==> src/rtl/fetch_pkg.sv <==
// Shared types and constants for the fetch PC sequencer.
// Defines the sequencer state encoding, reset PC default and PC step.
// Helper function flags fetch addresses that are not word aligned.
package fetch_pkg;

  typedef enum logic [2:0] {
    IDLE = 3'd0,
    REQ  = 3'd1,
    WAIT = 3'd2,
    HOLD = 3'd3,
    TRAP = 3'd4
  } fetch_state_t;

  localparam logic [31:0] RESET_PC_DEFAULT = 32'h0000_0000;
  localparam logic [31:0] PC_INCR          = 32'd4;
  localparam logic [31:0] PC_ALIGN_MASK    = 32'hFFFF_FFFC;

  // True when an instruction address is not 4-byte aligned
  function automatic logic is_misaligned(input logic [31:0] addr);
    return addr[1:0] != 2'b00;
  endfunction

endpackage

==> src/rtl/fetch_out_reg.sv <==
// Holding register for the instruction handed to decode (if_valid/if_pc/if_instr).
// Latency: data visible the cycle after load; clears valid the cycle after flush.
// Backpressure: contents held stable while if_valid && !if_ready.
module fetch_out_reg #(
  parameter int XLEN = 32
) (
  input  logic            clk,
  input  logic            reset,
  input  logic            load,
  input  logic [XLEN-1:0] load_pc,
  input  logic [XLEN-1:0] load_instr,
  input  logic            flush,
  input  logic            if_ready,
  output logic            if_valid,
  output logic [XLEN-1:0] if_pc,
  output logic [XLEN-1:0] if_instr
);

  // Valid flag: flush beats load, load beats consumption by decode
  always_ff @(posedge clk) begin
    if (reset) begin
      if_valid <= 1'b0;
    end else if (flush) begin
      if_valid <= 1'b0;
    end else if (load) begin
      if_valid <= 1'b1;
    end else if (if_valid && if_ready) begin
      if_valid <= 1'b0;
    end
  end

  // Payload: only written on load so it stays stable while stalled
  always_ff @(posedge clk) begin
    if (reset) begin
      if_pc    <= '0;
      if_instr <= '0;
    end else if (load) begin
      if_pc    <= load_pc;
      if_instr <= load_instr;
    end
  end

endmodule

==> src/rtl/fetch_pc_sequencer.sv <==
// Fetch PC owner: one outstanding imem request, response forwarded to decode; redirects squash in-flight data.
// Latency: request the cycle after IDLE/HOLD exit, decode output the cycle after the imem response.
// Backpressure: imem addr held while !imem_req_ready; no new fetch while decode holds if_valid && !if_ready.
// Optional feature macro: FETCH_MISALIGN_TRAP_EN (misaligned redirect traps instead of fetching).
module fetch_pc_sequencer
  import fetch_pkg::*;
#(
  parameter int              XLEN     = 32,
  parameter logic [XLEN-1:0] RESET_PC = RESET_PC_DEFAULT
) (
  input  logic            clk,
  input  logic            reset,
  input  logic            redirect_valid,
  input  logic [XLEN-1:0] redirect_pc,
  output logic            imem_req_valid,
  input  logic            imem_req_ready,
  output logic [XLEN-1:0] imem_req_addr,
  input  logic            imem_rsp_valid,
  input  logic [XLEN-1:0] imem_rsp_data,
  output logic            if_valid,
  input  logic            if_ready,
  output logic [XLEN-1:0] if_pc,
  output logic [XLEN-1:0] if_instr
`ifdef FETCH_MISALIGN_TRAP_EN
  ,
  output logic            misalign_trap,
  output logic [XLEN-1:0] misalign_addr
`endif
);

  fetch_state_t    state;
  fetch_state_t    next_state;
  logic [XLEN-1:0] pc;
  logic [XLEN-1:0] req_pc;
  logic            drop;
  logic            drop_next;
  logic            req_hs;
  logic            out_load;
  logic            out_flush;
  logic [XLEN-1:0] redirect_tgt;
  logic            redirect_bad;

`ifdef FETCH_MISALIGN_TRAP_EN
  assign redirect_tgt = redirect_pc;
  assign redirect_bad = redirect_valid && is_misaligned(redirect_pc);
`else
  // Without the trap, low address bits of a redirect are simply ignored
  assign redirect_tgt = redirect_pc & PC_ALIGN_MASK;
  assign redirect_bad = 1'b0;
`endif

  assign req_hs        = imem_req_valid && imem_req_ready;
  assign imem_req_addr = pc;

  // State register
  always_ff @(posedge clk) begin
    if (reset) begin
      state <= IDLE;
    end else begin
      state <= next_state;
    end
  end

  // Next-state logic; a redirect overrides the normal flow
  always_comb begin
    next_state = state;
    case (state)
      IDLE:    next_state = REQ;
      REQ:     if (req_hs) next_state = WAIT;
      WAIT:    if (imem_rsp_valid) next_state = drop ? REQ : HOLD;
      HOLD:    if (if_ready) next_state = REQ;
      TRAP:    next_state = TRAP;
      default: next_state = IDLE;
    endcase
    if (redirect_valid) begin
      if (redirect_bad) begin
        next_state = TRAP;
      end else begin
        case (state)
          REQ:     next_state = req_hs ? WAIT : REQ;
          WAIT:    next_state = imem_rsp_valid ? REQ : WAIT;
          // A squashed response may still be owed; absorb it in WAIT first
          TRAP:    next_state = (drop && !imem_rsp_valid) ? WAIT : REQ;
          default: next_state = REQ;
        endcase
      end
    end
  end

  // Outputs decoded from the current state
  always_comb begin
    imem_req_valid = (state == REQ);
    out_load       = (state == WAIT) && imem_rsp_valid && !drop && !redirect_valid;
    out_flush      = redirect_valid;
  end

  // Drop flag: at most one squashed response is ever owed
  always_comb begin
    drop_next = drop;
    if (imem_rsp_valid && (state == WAIT || state == TRAP)) begin
      drop_next = 1'b0;
    end
    if (redirect_valid &&
        ((state == REQ && req_hs) || (state == WAIT && !imem_rsp_valid))) begin
      drop_next = 1'b1;
    end
  end

  // PC, address of the request in flight, and drop flag
  always_ff @(posedge clk) begin
    if (reset) begin
      pc     <= RESET_PC;
      req_pc <= '0;
      drop   <= 1'b0;
    end else begin
      if (redirect_valid) begin
        pc <= redirect_tgt;
      end else if (req_hs) begin
        pc <= pc + PC_INCR;
      end
      if (req_hs) begin
        req_pc <= pc;
      end
      drop <= drop_next;
    end
  end

`ifdef FETCH_MISALIGN_TRAP_EN
  // Trap report: set by a misaligned redirect, cleared by the next good one
  always_ff @(posedge clk) begin
    if (reset) begin
      misalign_trap <= 1'b0;
      misalign_addr <= '0;
    end else if (redirect_valid) begin
      misalign_trap <= redirect_bad;
      misalign_addr <= redirect_bad ? redirect_pc : '0;
    end
  end
`endif

  fetch_out_reg #(
    .XLEN(XLEN)
  ) u_out_reg (
    .clk       (clk),
    .reset     (reset),
    .load      (out_load),
    .load_pc   (req_pc),
    .load_instr(imem_rsp_data),
    .flush     (out_flush),
    .if_ready  (if_ready),
    .if_valid  (if_valid),
    .if_pc     (if_pc),
    .if_instr  (if_instr)
  );

endmodule

==> config.mk <==
export PLATFORM = ihp-sg13g2
export DESIGN_NAME = fetch_pc_sequencer
export DESIGN_NICKNAME = d
export VERILOG_FILES = /design/src/rtl/fetch_pkg.sv /design/src/rtl/fetch_out_reg.sv /design/src/rtl/fetch_pc_sequencer.sv
export SDC_FILE = /design/constraint.sdc
export NUM_CORES = 1
export LEC_CHECK = 0
export BUFFER_PORTS_ARGS = -buffer_cell sg13g2_buf_2
export CAP_MARGIN = 30
export CORE_UTILIZATION = 58
export DETAILED_ROUTE_END_ITERATION = 12
export GPL_ROUTABILITY_DRIVEN = 0
export GPL_TIMING_DRIVEN = 1
export PLACE_DENSITY = 0.87
export SKIP_LAST_GASP = 1
export SLEW_MARGIN = 20
export SYNTH_ARGS = -nofsm -noshare
export SYNTH_HDL_FRONTEND = slang
export SYNTH_SLANG_ARGS = --single-unit
==> constraint.sdc <==
create_clock -name clk -period 2.3 [get_ports clk]
set_input_delay 0.115 -clock clk [delete_from_list [all_inputs] [get_ports clk]]
set_output_delay 0.115 -clock clk [all_outputs]
set_load 0.02 [all_outputs]
==> flow_summary.toml, run 1 <==
[clocking]
clock_latency_ps = 420
clock_tree.buffer_depth = 3
clkTransAtPathRegs_ps = 40
hold_fix_buffers_cts = 66
cts_made_buffers = 49
htree_num_levels = 5
clockRootBuffer = "sg13g2_buf_4"
postCtsResizedCells = 0
clkSinkCount = 127
post-cts-setup-buffers = 0
tritoncts = "done"

[grt]
grt_max_degree = 17
global_route_wire_length_before_repair_mm = 40.60
antenna_found_initial = 0
grt_pass1_vias = 5865
globalRouteTotalUtil_pct = 11.63
globalRoute.totalOverflow = 0

[routing]
avgRoutedWirePerCell_microns = 24.43
drcViolationCount = 0
final_antenna_net_count = 0
metal3_wirelength_mm = 10.47
vias = 5824
drt-pass1-iter-count = 5
initialDrtViolationCount = 341
drt-metal2-wl_mm = 14.65
wl_metal4_mm = 1.073
vias_per_cell = 5.433
highest_layer = "Metal4"
detail_route.wirelength_mm = 26.19

[timing]
worst_slew_margin_rel_pct = 85.93
min_period_over_period_pct = 74.97
final_period_minus_worst_setup_slack_ps = 1724
fanout_violations = 1
tightest_slew_ps = 352.9
drv_slew = 0
setup_viol_count_final = 0
grt_setup_unrepaired = "no"
fin_tns_setup_ps = 0
final.setup_skew_ps = 9.430
timing.fmax_mhz = 579.9
timing.final.hold_violations = 0

[synthesis]
postSynthCellCount = 662
ys_seq_area_share_pct = 56.17
yosys.cell_types.count = 30
synth-warning-count = 1
synth_largest_area_cell = "sg13g2_dfrbpq_1"
synth.top_cell.area_share_pct = 56.17
post_synth_instance_area_sq_um = 11080
yosys_register_bits = 127
syn_area_per_cell_sq_um = 16.73
netlist_top_cells_area = "sg13g2_dfrbpq_1, sg13g2_nand2_1, sg13g2_a21oi_1, sg13g2_xor2_1, sg13g2_buf_1"

[cells_and_area]
final_cell_area_sq_um = 15230
insertedDiodeCount = 0
flow.area_growth_from_synthesis_pct = 37.49
fill_cells = 711
design.final.nets = 1143
post_route_cells_drive_above_1_share_pct = 20.52

[floorplanning]
die_ar_sq_um = 30000
ios = 168
rows = 36
dieHeight_microns = 173.2
core_region_area_sq_um = 18750
start_util_pct = 59.09
die_w_microns = 173.2
tapcell.inserted = 0

[power]
cellPowerDensity_nw_per_um2 = 335.4
vdd_drop_max_v = 0.005009
leakage_uw = 0.3340
totalPowerFinal_uw = 5109

[worst_hold_path]
worstHoldPathType = "primary input to register"
worstHoldStart = "imem_req_ready"

[critical_path]
timing.critical_path.fanout_max = 8
worstSetupPathType = "register to register"
cp-startpoint = "state[0]$_SDFFE_PP0P_"
startpoint_type_of_the_worst_setup_path = "register"
cp.arrival_ps = 2010
r2r_setup_slack_ps = 580
setup.worst_path.end_class = "register"
crit_required_ps = 2580
r2r-start = "state[0]$_SDFFE_PP0P_"

[status]
outcome = "finished with violations"
failing_checks = "fanout limit"

[placed_design]
post-dp-hpwl_mm = 17.72
port-buffer-count = 161
total_cell_area_at_the_placement_stage_sq_um = 13290

[run]
timing.max_cap.violations = 0
[per-layer routing]
metal   global-route usage [%]  vias to the layer above
Metal5                       0                        -
Metal4                  0.4345                        0
Metal3                   16.24                      186
Metal2                   31.80                     2649
Metal1                       -                     2989
[cells by family (layout without fill, tap and decap cells)]
kind of cell,after synthesis,in the layout,share of synthesized area (%)
buffers and inverters,66,347,6.093
XOR/XNOR,25,25,3.276
AO/OA/AOI/OAI,149,149,12.28
other,2,131,0.1310
AND/OR/NAND/NOR,293,293,22.05
flip-flops,127,127,56.17
[path summary, 6_finish.rpt]
path | end | cells past startpoint
setup reg to reg | u_out_reg.if_instr[15]$_SDFFE_PP0P_ | 7
hold reg to reg | u_out_reg.if_pc[11]$_SDFFE_PP0P_ | 2
hold / removal | drop$_SDFFE_PP0P_ | 4
setup / recovery | u_out_reg.if_instr[15]$_SDFFE_PP0P_ | 7
[power breakdown]
part / internal (uW) / total, uW / switching, uW
combinational: 160 / 353 / 193
clock: 1030 / 1660 / 632
sequential: 3050 / 3090 / 39.8
total: 4240 / 5110 / 864
[cells in the final DEF (no fill, tap or decap), drive strengths merged]
cell and n:
and3 4, and2 7, tiehi 127, nor4 10
tielo 4, nand3b 3, o21ai 21, nand3 11
a221oi 1, nand2b 5, a21oi 125, dfrbpq 127
nor3 14, and4 6, nor2 10, a22oi 2
inv 10, nand4 8, or3 2, buf 271
dlygate4sd3 66, xor2 22, xnor2 3, nand2 209
nor2b 4
[registers in the layout (all words and copies together) (netlist names)]
register / flops
u_out_reg.if_instr: 32
imem_req_addr: 30
req_pc: 30
u_out_reg.if_pc: 30
state: 3
drop: 1
u_out_reg.if_valid: 1
[synthesized netlist by cell type]
cell type and count:
sg13g2_or3_1 2, sg13g2_a221oi_1 1, sg13g2_buf_1 37, sg13g2_nor2b_1 4, sg13g2_nor2_1 9, sg13g2_tielo 1, sg13g2_inv_1 9, sg13g2_nand2b_1 5
sg13g2_nor4_2 4, sg13g2_nand3_1 11, sg13g2_nor3_1 9, sg13g2_xnor2_1 3, sg13g2_nor3_2 5, sg13g2_a22oi_1 2, sg13g2_a21oi_1 125, sg13g2_o21ai_1 21
sg13g2_buf_2 6, sg13g2_and4_1 6, sg13g2_nor2_2 1, sg13g2_dfrbpq_1 127, sg13g2_xor2_1 22, sg13g2_tiehi 1, sg13g2_nand2_1 209, sg13g2_nand3b_1 3
sg13g2_nand4_1 8, sg13g2_buf_4 3, sg13g2_and2_1 7, sg13g2_nor4_1 6, sg13g2_buf_8 11, sg13g2_and3_1 4
[cell type report]
cell class              instances  area [sq um]  area share [%]
clock inverters                 1         5.443         0.03574
repair buffers                288          2981           19.57
clock buffers                  49         856.4           5.623
flip-flops and latches        127          6222           40.85
inverters                       9         48.99          0.3217
tie cells                     131         950.7           6.243
multi-input cells             467          4166           27.35
[metrics by stage]
stage	setup slack, ps	cells	hold slack [ps]	util, %
6_report	575.6	1072	43.39	81.24
3_5_place_dp	672.7	956	286.0	70.90
4_1_cts	637.2	1072	26.68	81.24
2_1_floorplan	1069	791	220.8	-
3_3_place_gp	725.2	956	279.9	70.90
5_1_grt	406.5	1072	40.55	81.24
[worst max-delay path, cell delays in order (launching register included)]
cell             delay (ps)
sg13g2_dfrbpq_1         240
sg13g2_nand2b_1         160
sg13g2_nor2_1           130
sg13g2_nor2b_1          350
sg13g2_buf_1            260
sg13g2_buf_1            220
sg13g2_nand2_1          130
sg13g2_a21oi_1          110
(Power assumes the default switching activity.)
==> inputs of run 2 (changes only) <==
--- a/config.mk
+++ b/config.mk
@@ -7,11 +7,11 @@
 export LEC_CHECK = 0
 export BUFFER_PORTS_ARGS = -buffer_cell sg13g2_buf_2
 export CAP_MARGIN = 30
-export CORE_UTILIZATION = 58
+export CORE_UTILIZATION = 49
 export DETAILED_ROUTE_END_ITERATION = 12
 export GPL_ROUTABILITY_DRIVEN = 0
 export GPL_TIMING_DRIVEN = 1
-export PLACE_DENSITY = 0.87
+export PLACE_DENSITY = 0.78
 export SKIP_LAST_GASP = 1
 export SLEW_MARGIN = 20
 export SYNTH_ARGS = -nofsm -noshare
==> constraint.sdc (replaced) <==
create_clock -name clk -period 1.4 [get_ports clk]
set_input_delay 0.07 -clock clk [delete_from_list [all_inputs] [get_ports clk]]
set_output_delay 0.07 -clock clk [all_outputs]
set_load 0.02 [all_outputs]
==> run 2 against run 1 <==
Effect of this change: via count down 1.0%; worst hold slack worse by 17 ps; global-route usage down 1.7 points; the flow still finishes with violations (fanout limit); utilization down 7.6 points; cell area up 6.7%; critical path type unchanged; fmax up 28%; cell count up 3.5%; critical path depth unchanged; setup slack worse by 520 ps.
==> flow_summary.toml, run 2 (synthesis results as in run 1) <==
[routing]
avgRoutedWirePerCell_microns = 22.82
drcViolationCount = 0
final_antenna_net_count = 0
initialDrtViolationCount = 282
drt-pass1-iter-count = 5
vias_per_cell = 5.197
detail_route.wirelength_mm = 25.31
vias = 5764

[run]
timing.max_cap.violations = 0

[floorplanning]
die_w_microns = 185.4
die_ar_sq_um = 34350
core_region_area_sq_um = 22080
dieHeight_microns = 185.4
ios = 168
tapcell.inserted = 0
start_util_pct = 50.17
rows = 39

[critical_path]
critPathTopFamily = "simple AND/OR/NAND/NOR gates"
startpoint_type_of_the_worst_setup_path = "register"
cp.arrival_ps = 1570
crit_path_cell_trace = "nand3b_1, buf_1, buf_1, nor4_1, xor2_1, nand2_1, a21oi_1"
timing.critical_path.buf_inv = 2
critPathMaxStageDelay_ps = 210
critPathSlowestCell = "sg13g2_nor4_1"
crit_required_ps = 1620
reg2reg_path_depth = 7
setup.worst_path.end_class = "register"
r2r-start = "state[2]$_SDFFE_PP0P_"
worst_r2r_endpoint = "imem_req_addr[10]$_SDFFE_PP0P_"
timing.critical_path.fanout_max = 6
r2r_setup_slack_ps = 50
crit_path_frequent_cell = "sg13g2_buf_1"
worstSetupPathType = "register to register"

[cells_and_area]
layout_commonest_cell = "sg13g2_nand2_1"
design.final.nets = 1180
multi_input_area_sq_um = 4191
fill_cells = 978
layoutNonFillerInstCount = 1109
largest_register_ffs = 32
flow.area_growth_from_synthesis_pct = 46.68
layout.cells.most_common_list = "sg13g2_nand2_1, sg13g2_buf_2, sg13g2_dfrbpq_1, sg13g2_tiehi, sg13g2_a21oi_1"
post_route_cells_drive_above_1_share_pct = 21.55
seqCellArea_sq_um = 6222
insertedDiodeCount = 0
largest-register = "u_out_reg.if_instr"

[worst_hold_path]
worstHoldStart = "redirect_valid"
timing.hold.worst_endpoint = "imem_req_addr[16]$_SDFFE_PP0P_"
hold_depth = 4
worstHoldPathType = "primary input to register"

[placed_design]
placedCellCount = 992
post-dp-hpwl_mm = 18.34
preCtsSetupSlack_ps = 55.71
port-buffer-count = 161

[grt]
globalRoute.totalOverflow = 0
global_route_wire_length_before_repair_mm = 39.09
grt_pass1_vias = 5970
globalRouteTotalUtil_pct = 9.921
antenna_found_initial = 0
grt_max_degree = 17

[timing]
fin_tns_setup_ps = 0
final.setup_skew_ps = 5.670
finalHoldWorstSlack_ps = 26.26
worst_slack_ps = 52.69
fanout_violations = 1
final_period_minus_worst_setup_slack_ps = 1347
min_period_over_period_pct = 96.24
timing.final.hold_violations = 0
timing.fmax_mhz = 742.2
setup_viol_count_final = 0
drv_slew = 0
grt_setup_unrepaired = "yes"
worst_slew_margin_rel_pct = 88.96
tightest_slew_ps = 276.7

[clocking]
clock_tree.buffer_depth = 3
htree_num_levels = 5
clkTransAtPathRegs_ps = 20
cts_made_buffers = 49
clockRootBuffer = "sg13g2_buf_8"
clock_latency_ps = 360
clkSinkCount = 127
tritoncts = "done"

[power]
cellPowerDensity_nw_per_um2 = 639.8
vdd_drop_max_v = 0.01247
leakage_uw = 0.4893

[status]
failing_checks = "fanout limit"
outcome = "finished with violations"
## run 2: worst max-delay path by stage
stage | startpoint | to | slack (ps) | depth (start not counted)
after floorplan | imem_req_addr[9]$_SDFFE_PP0P_ | imem_req_addr[25]$_SDFFE_PP0P_ | 170 | 6
after global placement | state[0]$_SDFFE_PP0P_ | u_out_reg.if_instr[20]$_SDFFE_PP0P_ | 70 | 7
after detailed placement | state[0]$_SDFFE_PP0P_ | u_out_reg.if_instr[31]$_SDFFE_PP0P_ | 60 | 7
after CTS | state[0]$_SDFFE_PP0P_ | imem_req_addr[11]$_SDFFE_PP0P_ | 30 | 6
after global routing | imem_req_addr[3]$_SDFFE_PP0P_ | imem_req_addr[10]$_SDFFE_PP0P_ | -50 | 7
final | state[2]$_SDFFE_PP0P_ | imem_req_addr[10]$_SDFFE_PP0P_ | 50 | 7
## run 2: area by class of cell
cell class | instances | area share [%]
clock inverter | 1 | 0.03350
timing repair buffer | 325 | 20.47
tie | 131 | 5.851
clock buffer | 49 | 9.257
sequential | 127 | 38.29
inverter | 9 | 0.3015
multi-input combinational | 467 | 25.80
## run 2: tightest hold or removal path: cells and delay by family
kind / cells / cell delay (ps)
buffers and inverters: 1 / 100
AND/OR/NAND/NOR: 3 / 180
## run 2: repair_timing
action                                  in CTS  in global routing
gates resized for setup                      0                 13
setup buffers                                0                  1
hold buffers                                66                  0
endpoints found under the setup margin       0                 77
endpoints found under the hold margin       64                  0
## run 2: power by group
part	internal (uW)	switching, uW	total [uW]
Combinational	285	323	609
Clock	3380	1330	4710
Sequential	5030	48.3	5080
## run 2: stage by stage
step / power, uW / utilization (%) / area (sq um)
2_1_floorplan: 5386 / - / 12010
3_3_place_gp: 5582 / 61.64 / 13610
3_5_place_dp: 5590 / 61.64 / 13610
4_1_cts: 10410 / 73.36 / 16200
5_1_grt: 10670 / 73.59 / 16250
6_report: 10390 / 73.59 / 16250
## run 2: layer usage
layer / global-route usage [%] / up-vias / wire length, microns
Metal1: - / 3073 / -
Metal2: 25.52 / 2553 / 13660
Metal5: 0 / - / 0
Metal3: 15.14 / 138 / 10810
Metal4: 0.1310 / 0 / 842
==> inputs of run 3 (changes only) <==
--- a/config.mk
+++ b/config.mk
@@ -6,7 +6,7 @@
 export NUM_CORES = 1
 export LEC_CHECK = 0
 export BUFFER_PORTS_ARGS = -buffer_cell sg13g2_buf_2
-export CAP_MARGIN = 30
+export CAP_MARGIN = 20
 export CORE_UTILIZATION = 49
 export DETAILED_ROUTE_END_ITERATION = 12
 export GPL_ROUTABILITY_DRIVEN = 0
==> constraint.sdc (replaced) <==
create_clock -name clk -period 1.4 [get_ports clk]
set_input_delay 0.28 -clock clk [delete_from_list [all_inputs] [get_ports clk]]
set_output_delay 0.28 -clock clk [all_outputs]
set_load 0.02 [all_outputs]
==> run 3 against run 2 <==
Effect of this change: setup slack improved by 49 ps; global-route usage decreased by 0.57 points; the run still ends with fanout limit unresolved; flip-flop and latch count stayed put; total power down 1.3%; sequential power is essentially flat; clock power is essentially flat; first-iteration DRC count is 4.3% lower; cell count fell by 5.5%; critical path depth up 1; largest power group unchanged; critical endpoint is now imem_req_addr[23]$_SDFFE_PP0P_; die area did not move; routed wire length shrank 6.1%.
==> flow_summary.toml, run 3 (synthesis results as in run 1) <==
[status]
outcome = "finished with violations"
failing_checks = "fanout limit"

[grt]
grt_max_degree = 17
grt_pass1_vias = 5633
globalRouteTotalUtil_pct = 9.351
global_route_wire_length_before_repair_mm = 36.99
globalRoute.totalOverflow = 0
antenna_found_initial = 0

[clocking]
clockRootBuffer = "sg13g2_buf_8"
clkSinkCount = 127
tritoncts = "done"
hold_fix_buffers_cts = 0
htree_num_levels = 5
cts_made_buffers = 49
clkTransAtPathRegs_ps = 20
clock_latency_ps = 360
clock_tree.buffer_depth = 3

[critical_path]
startpoint_type_of_the_worst_setup_path = "register"
reg2reg_path_depth = 8
worst_r2r_endpoint = "imem_req_addr[23]$_SDFFE_PP0P_"
setup.worst_path.end_class = "register"
crit_required_ps = 1640
timing.critical_path.fanout_max = 8
crit_path_cell_trace = "nand3b_1, buf_1, nor3_2, buf_2, buf_8, nand4_1, xor2_1, a21oi_1"
critPathMaxStageDelay_ps = 230
critPathSlowestCell = "sg13g2_dfrbpq_1"
cp.arrival_ps = 1540
r2r_setup_slack_ps = 100
worstSetupPathType = "register to register"
r2r-start = "imem_req_addr[3]$_SDFFE_PP0P_"

[cells_and_area]
post_route_cells_drive_above_1_share_pct = 23.47
seqCellArea_sq_um = 6222
layout_commonest_cell = "sg13g2_nand2_1"
layout.cells.most_common_list = "sg13g2_nand2_1, sg13g2_buf_2, sg13g2_dfrbpq_1, sg13g2_tiehi, sg13g2_a21oi_1"
fill_cells = 1069
design.final.nets = 1119
insertedDiodeCount = 0
largest_register_ffs = 32
flow.area_growth_from_synthesis_pct = 37.61
largest-register = "u_out_reg.if_instr"
multi_input_area_sq_um = 4180

[routing]
final_antenna_net_count = 0
avgRoutedWirePerCell_microns = 22.67
drt-metal2-wl_mm = 12.96
vias_per_cell = 5.118
vias = 5364
drt-pass1-iter-count = 4
initialDrtViolationCount = 270
wl_metal4_microns = 301
drcViolationCount = 0
metal3_wirelength_mm = 10.50
detail_route.wirelength_mm = 23.76

[floorplanning]
tapcell.inserted = 0
dieHeight_microns = 185.4
core_region_area_sq_um = 22080
die_w_microns = 185.4
die_ar_sq_um = 34350
ios = 168
rows = 39
start_util_pct = 50.17

[timing]
drv_slew = 0
final_period_minus_worst_setup_slack_ps = 1298
worst_slew_margin_rel_pct = 91.41
finalHoldWorstSlack_ps = 89.02
setup_viol_count_final = 0
fanout_violations = 1
timing.fmax_mhz = 770.2
final.setup_skew_ps = 6.070
tightest_slew_ps = 215.5
timing.final.hold_violations = 0
grt_setup_unrepaired = "no"
fin_tns_setup_ps = 0
min_period_over_period_pct = 92.74

[power]
cellPowerDensity_nw_per_um2 = 672.8
vdd_drop_max_v = 0.01310
leakage_uw = 0.5223

[placed_design]
port-buffer-count = 161
post-dp-hpwl_mm = 18.76

[worst_hold_path]
worstHoldPathType = "primary input to register"
timing.hold.worst_endpoint = "u_out_reg.if_instr[29]$_SDFFE_PP0P_"
worstHoldStart = "imem_rsp_data[29]"
hold_depth = 3

[run]
timing.max_cap.violations = 0
==> run 3: changes by cell type in the layout (fill, tap and decap cells not counted) <==
cell / delta
sg13g2_nand2b_2: -2
sg13g2_dlygate4sd3_1: -66
sg13g2_buf_2: +5
sg13g2_buf_1: -4
sg13g2_nand2b_1: +2
sg13g2_buf_8: +1
sg13g2_buf_4: +3
==> run 3: through the flow <==
step / util, % / power (uW) / instances / setup slack [ps] / area [sq um]
2_1_floorplan: - / 5386 / 791 / 169.0 / 12010
3_3_place_gp: 62.02 / 5591 / 995 / 58.39 / 13690
3_5_place_dp: 62.02 / 5602 / 995 / 23.90 / 13690
4_1_cts: 68.86 / 10290 / 1045 / 40.27 / 15200
5_1_grt: 69.04 / 10540 / 1048 / 3.773 / 15240
6_report: 69.04 / 10260 / 1048 / 101.6 / 15240
==> run 3: worst max path at each step <==
stage	from	endpoint	slack, ps
floorplan	imem_req_addr[9]$_SDFFE_PP0P_	imem_req_addr[25]$_SDFFE_PP0P_	170
global placement	imem_req_ready	imem_req_addr[12]$_SDFFE_PP0P_	60
detailed placement	imem_req_ready	imem_req_addr[15]$_SDFFE_PP0P_	20
CTS	state[1]$_SDFFE_PP0P_	imem_req_valid	40
global route	imem_req_addr[6]$_SDFFE_PP0P_	imem_req_addr[15]$_SDFFE_PP0P_	4
finish	imem_req_addr[3]$_SDFFE_PP0P_	imem_req_addr[23]$_SDFFE_PP0P_	100
==> run 3: area by class of cell <==
cell class / instances / area share [%]
inverters: 9 / 0.3214
repair buffers: 264 / 15.30
flip-flops and latches: 127 / 40.82
clock buffers: 49 / 9.868
multi-input cells: 467 / 27.43
tie cells: 131 / 6.237
clock inverters: 1 / 0.03571
==> run 3: layer usage <==
| layer | GRT usage (%) | share of wire, % | vias to the layer above |
|---|---|---|---|
| Metal5 | 0 | 0 | - |
| Metal4 | 0.01310 | 1.3 | 0 |
| Metal3 | 14.81 | 44 | 75 |
| Metal2 | 23.47 | 55 | 2333 |
| Metal1 | - | - | 2956 |
==> run 3: worst max-delay path, delay by kind of cell, from the launching register on <==
family	cells	cell delay, ps
xor gates and xnor gates	1	130
DFF	1	230
buffers and inverters	3	360
AOI/OAI and AO/OA	1	80
and+or+nand+nor	3	380
==> run 3: what timing repair did <==
item | in CTS | in global routing
setup buffers | 0 | 3
gates resized for setup | 0 | 3
hold endpoints to repair | 0 | 0
endpoints found under the setup margin | 0 | 6
==> run 3: report_power, final <==
group	internal (uW)	switching (uW)	total [uW]
Sequential	5030	50.9	5080
Clock	3380	1300	4680
Combinational	192	305	497
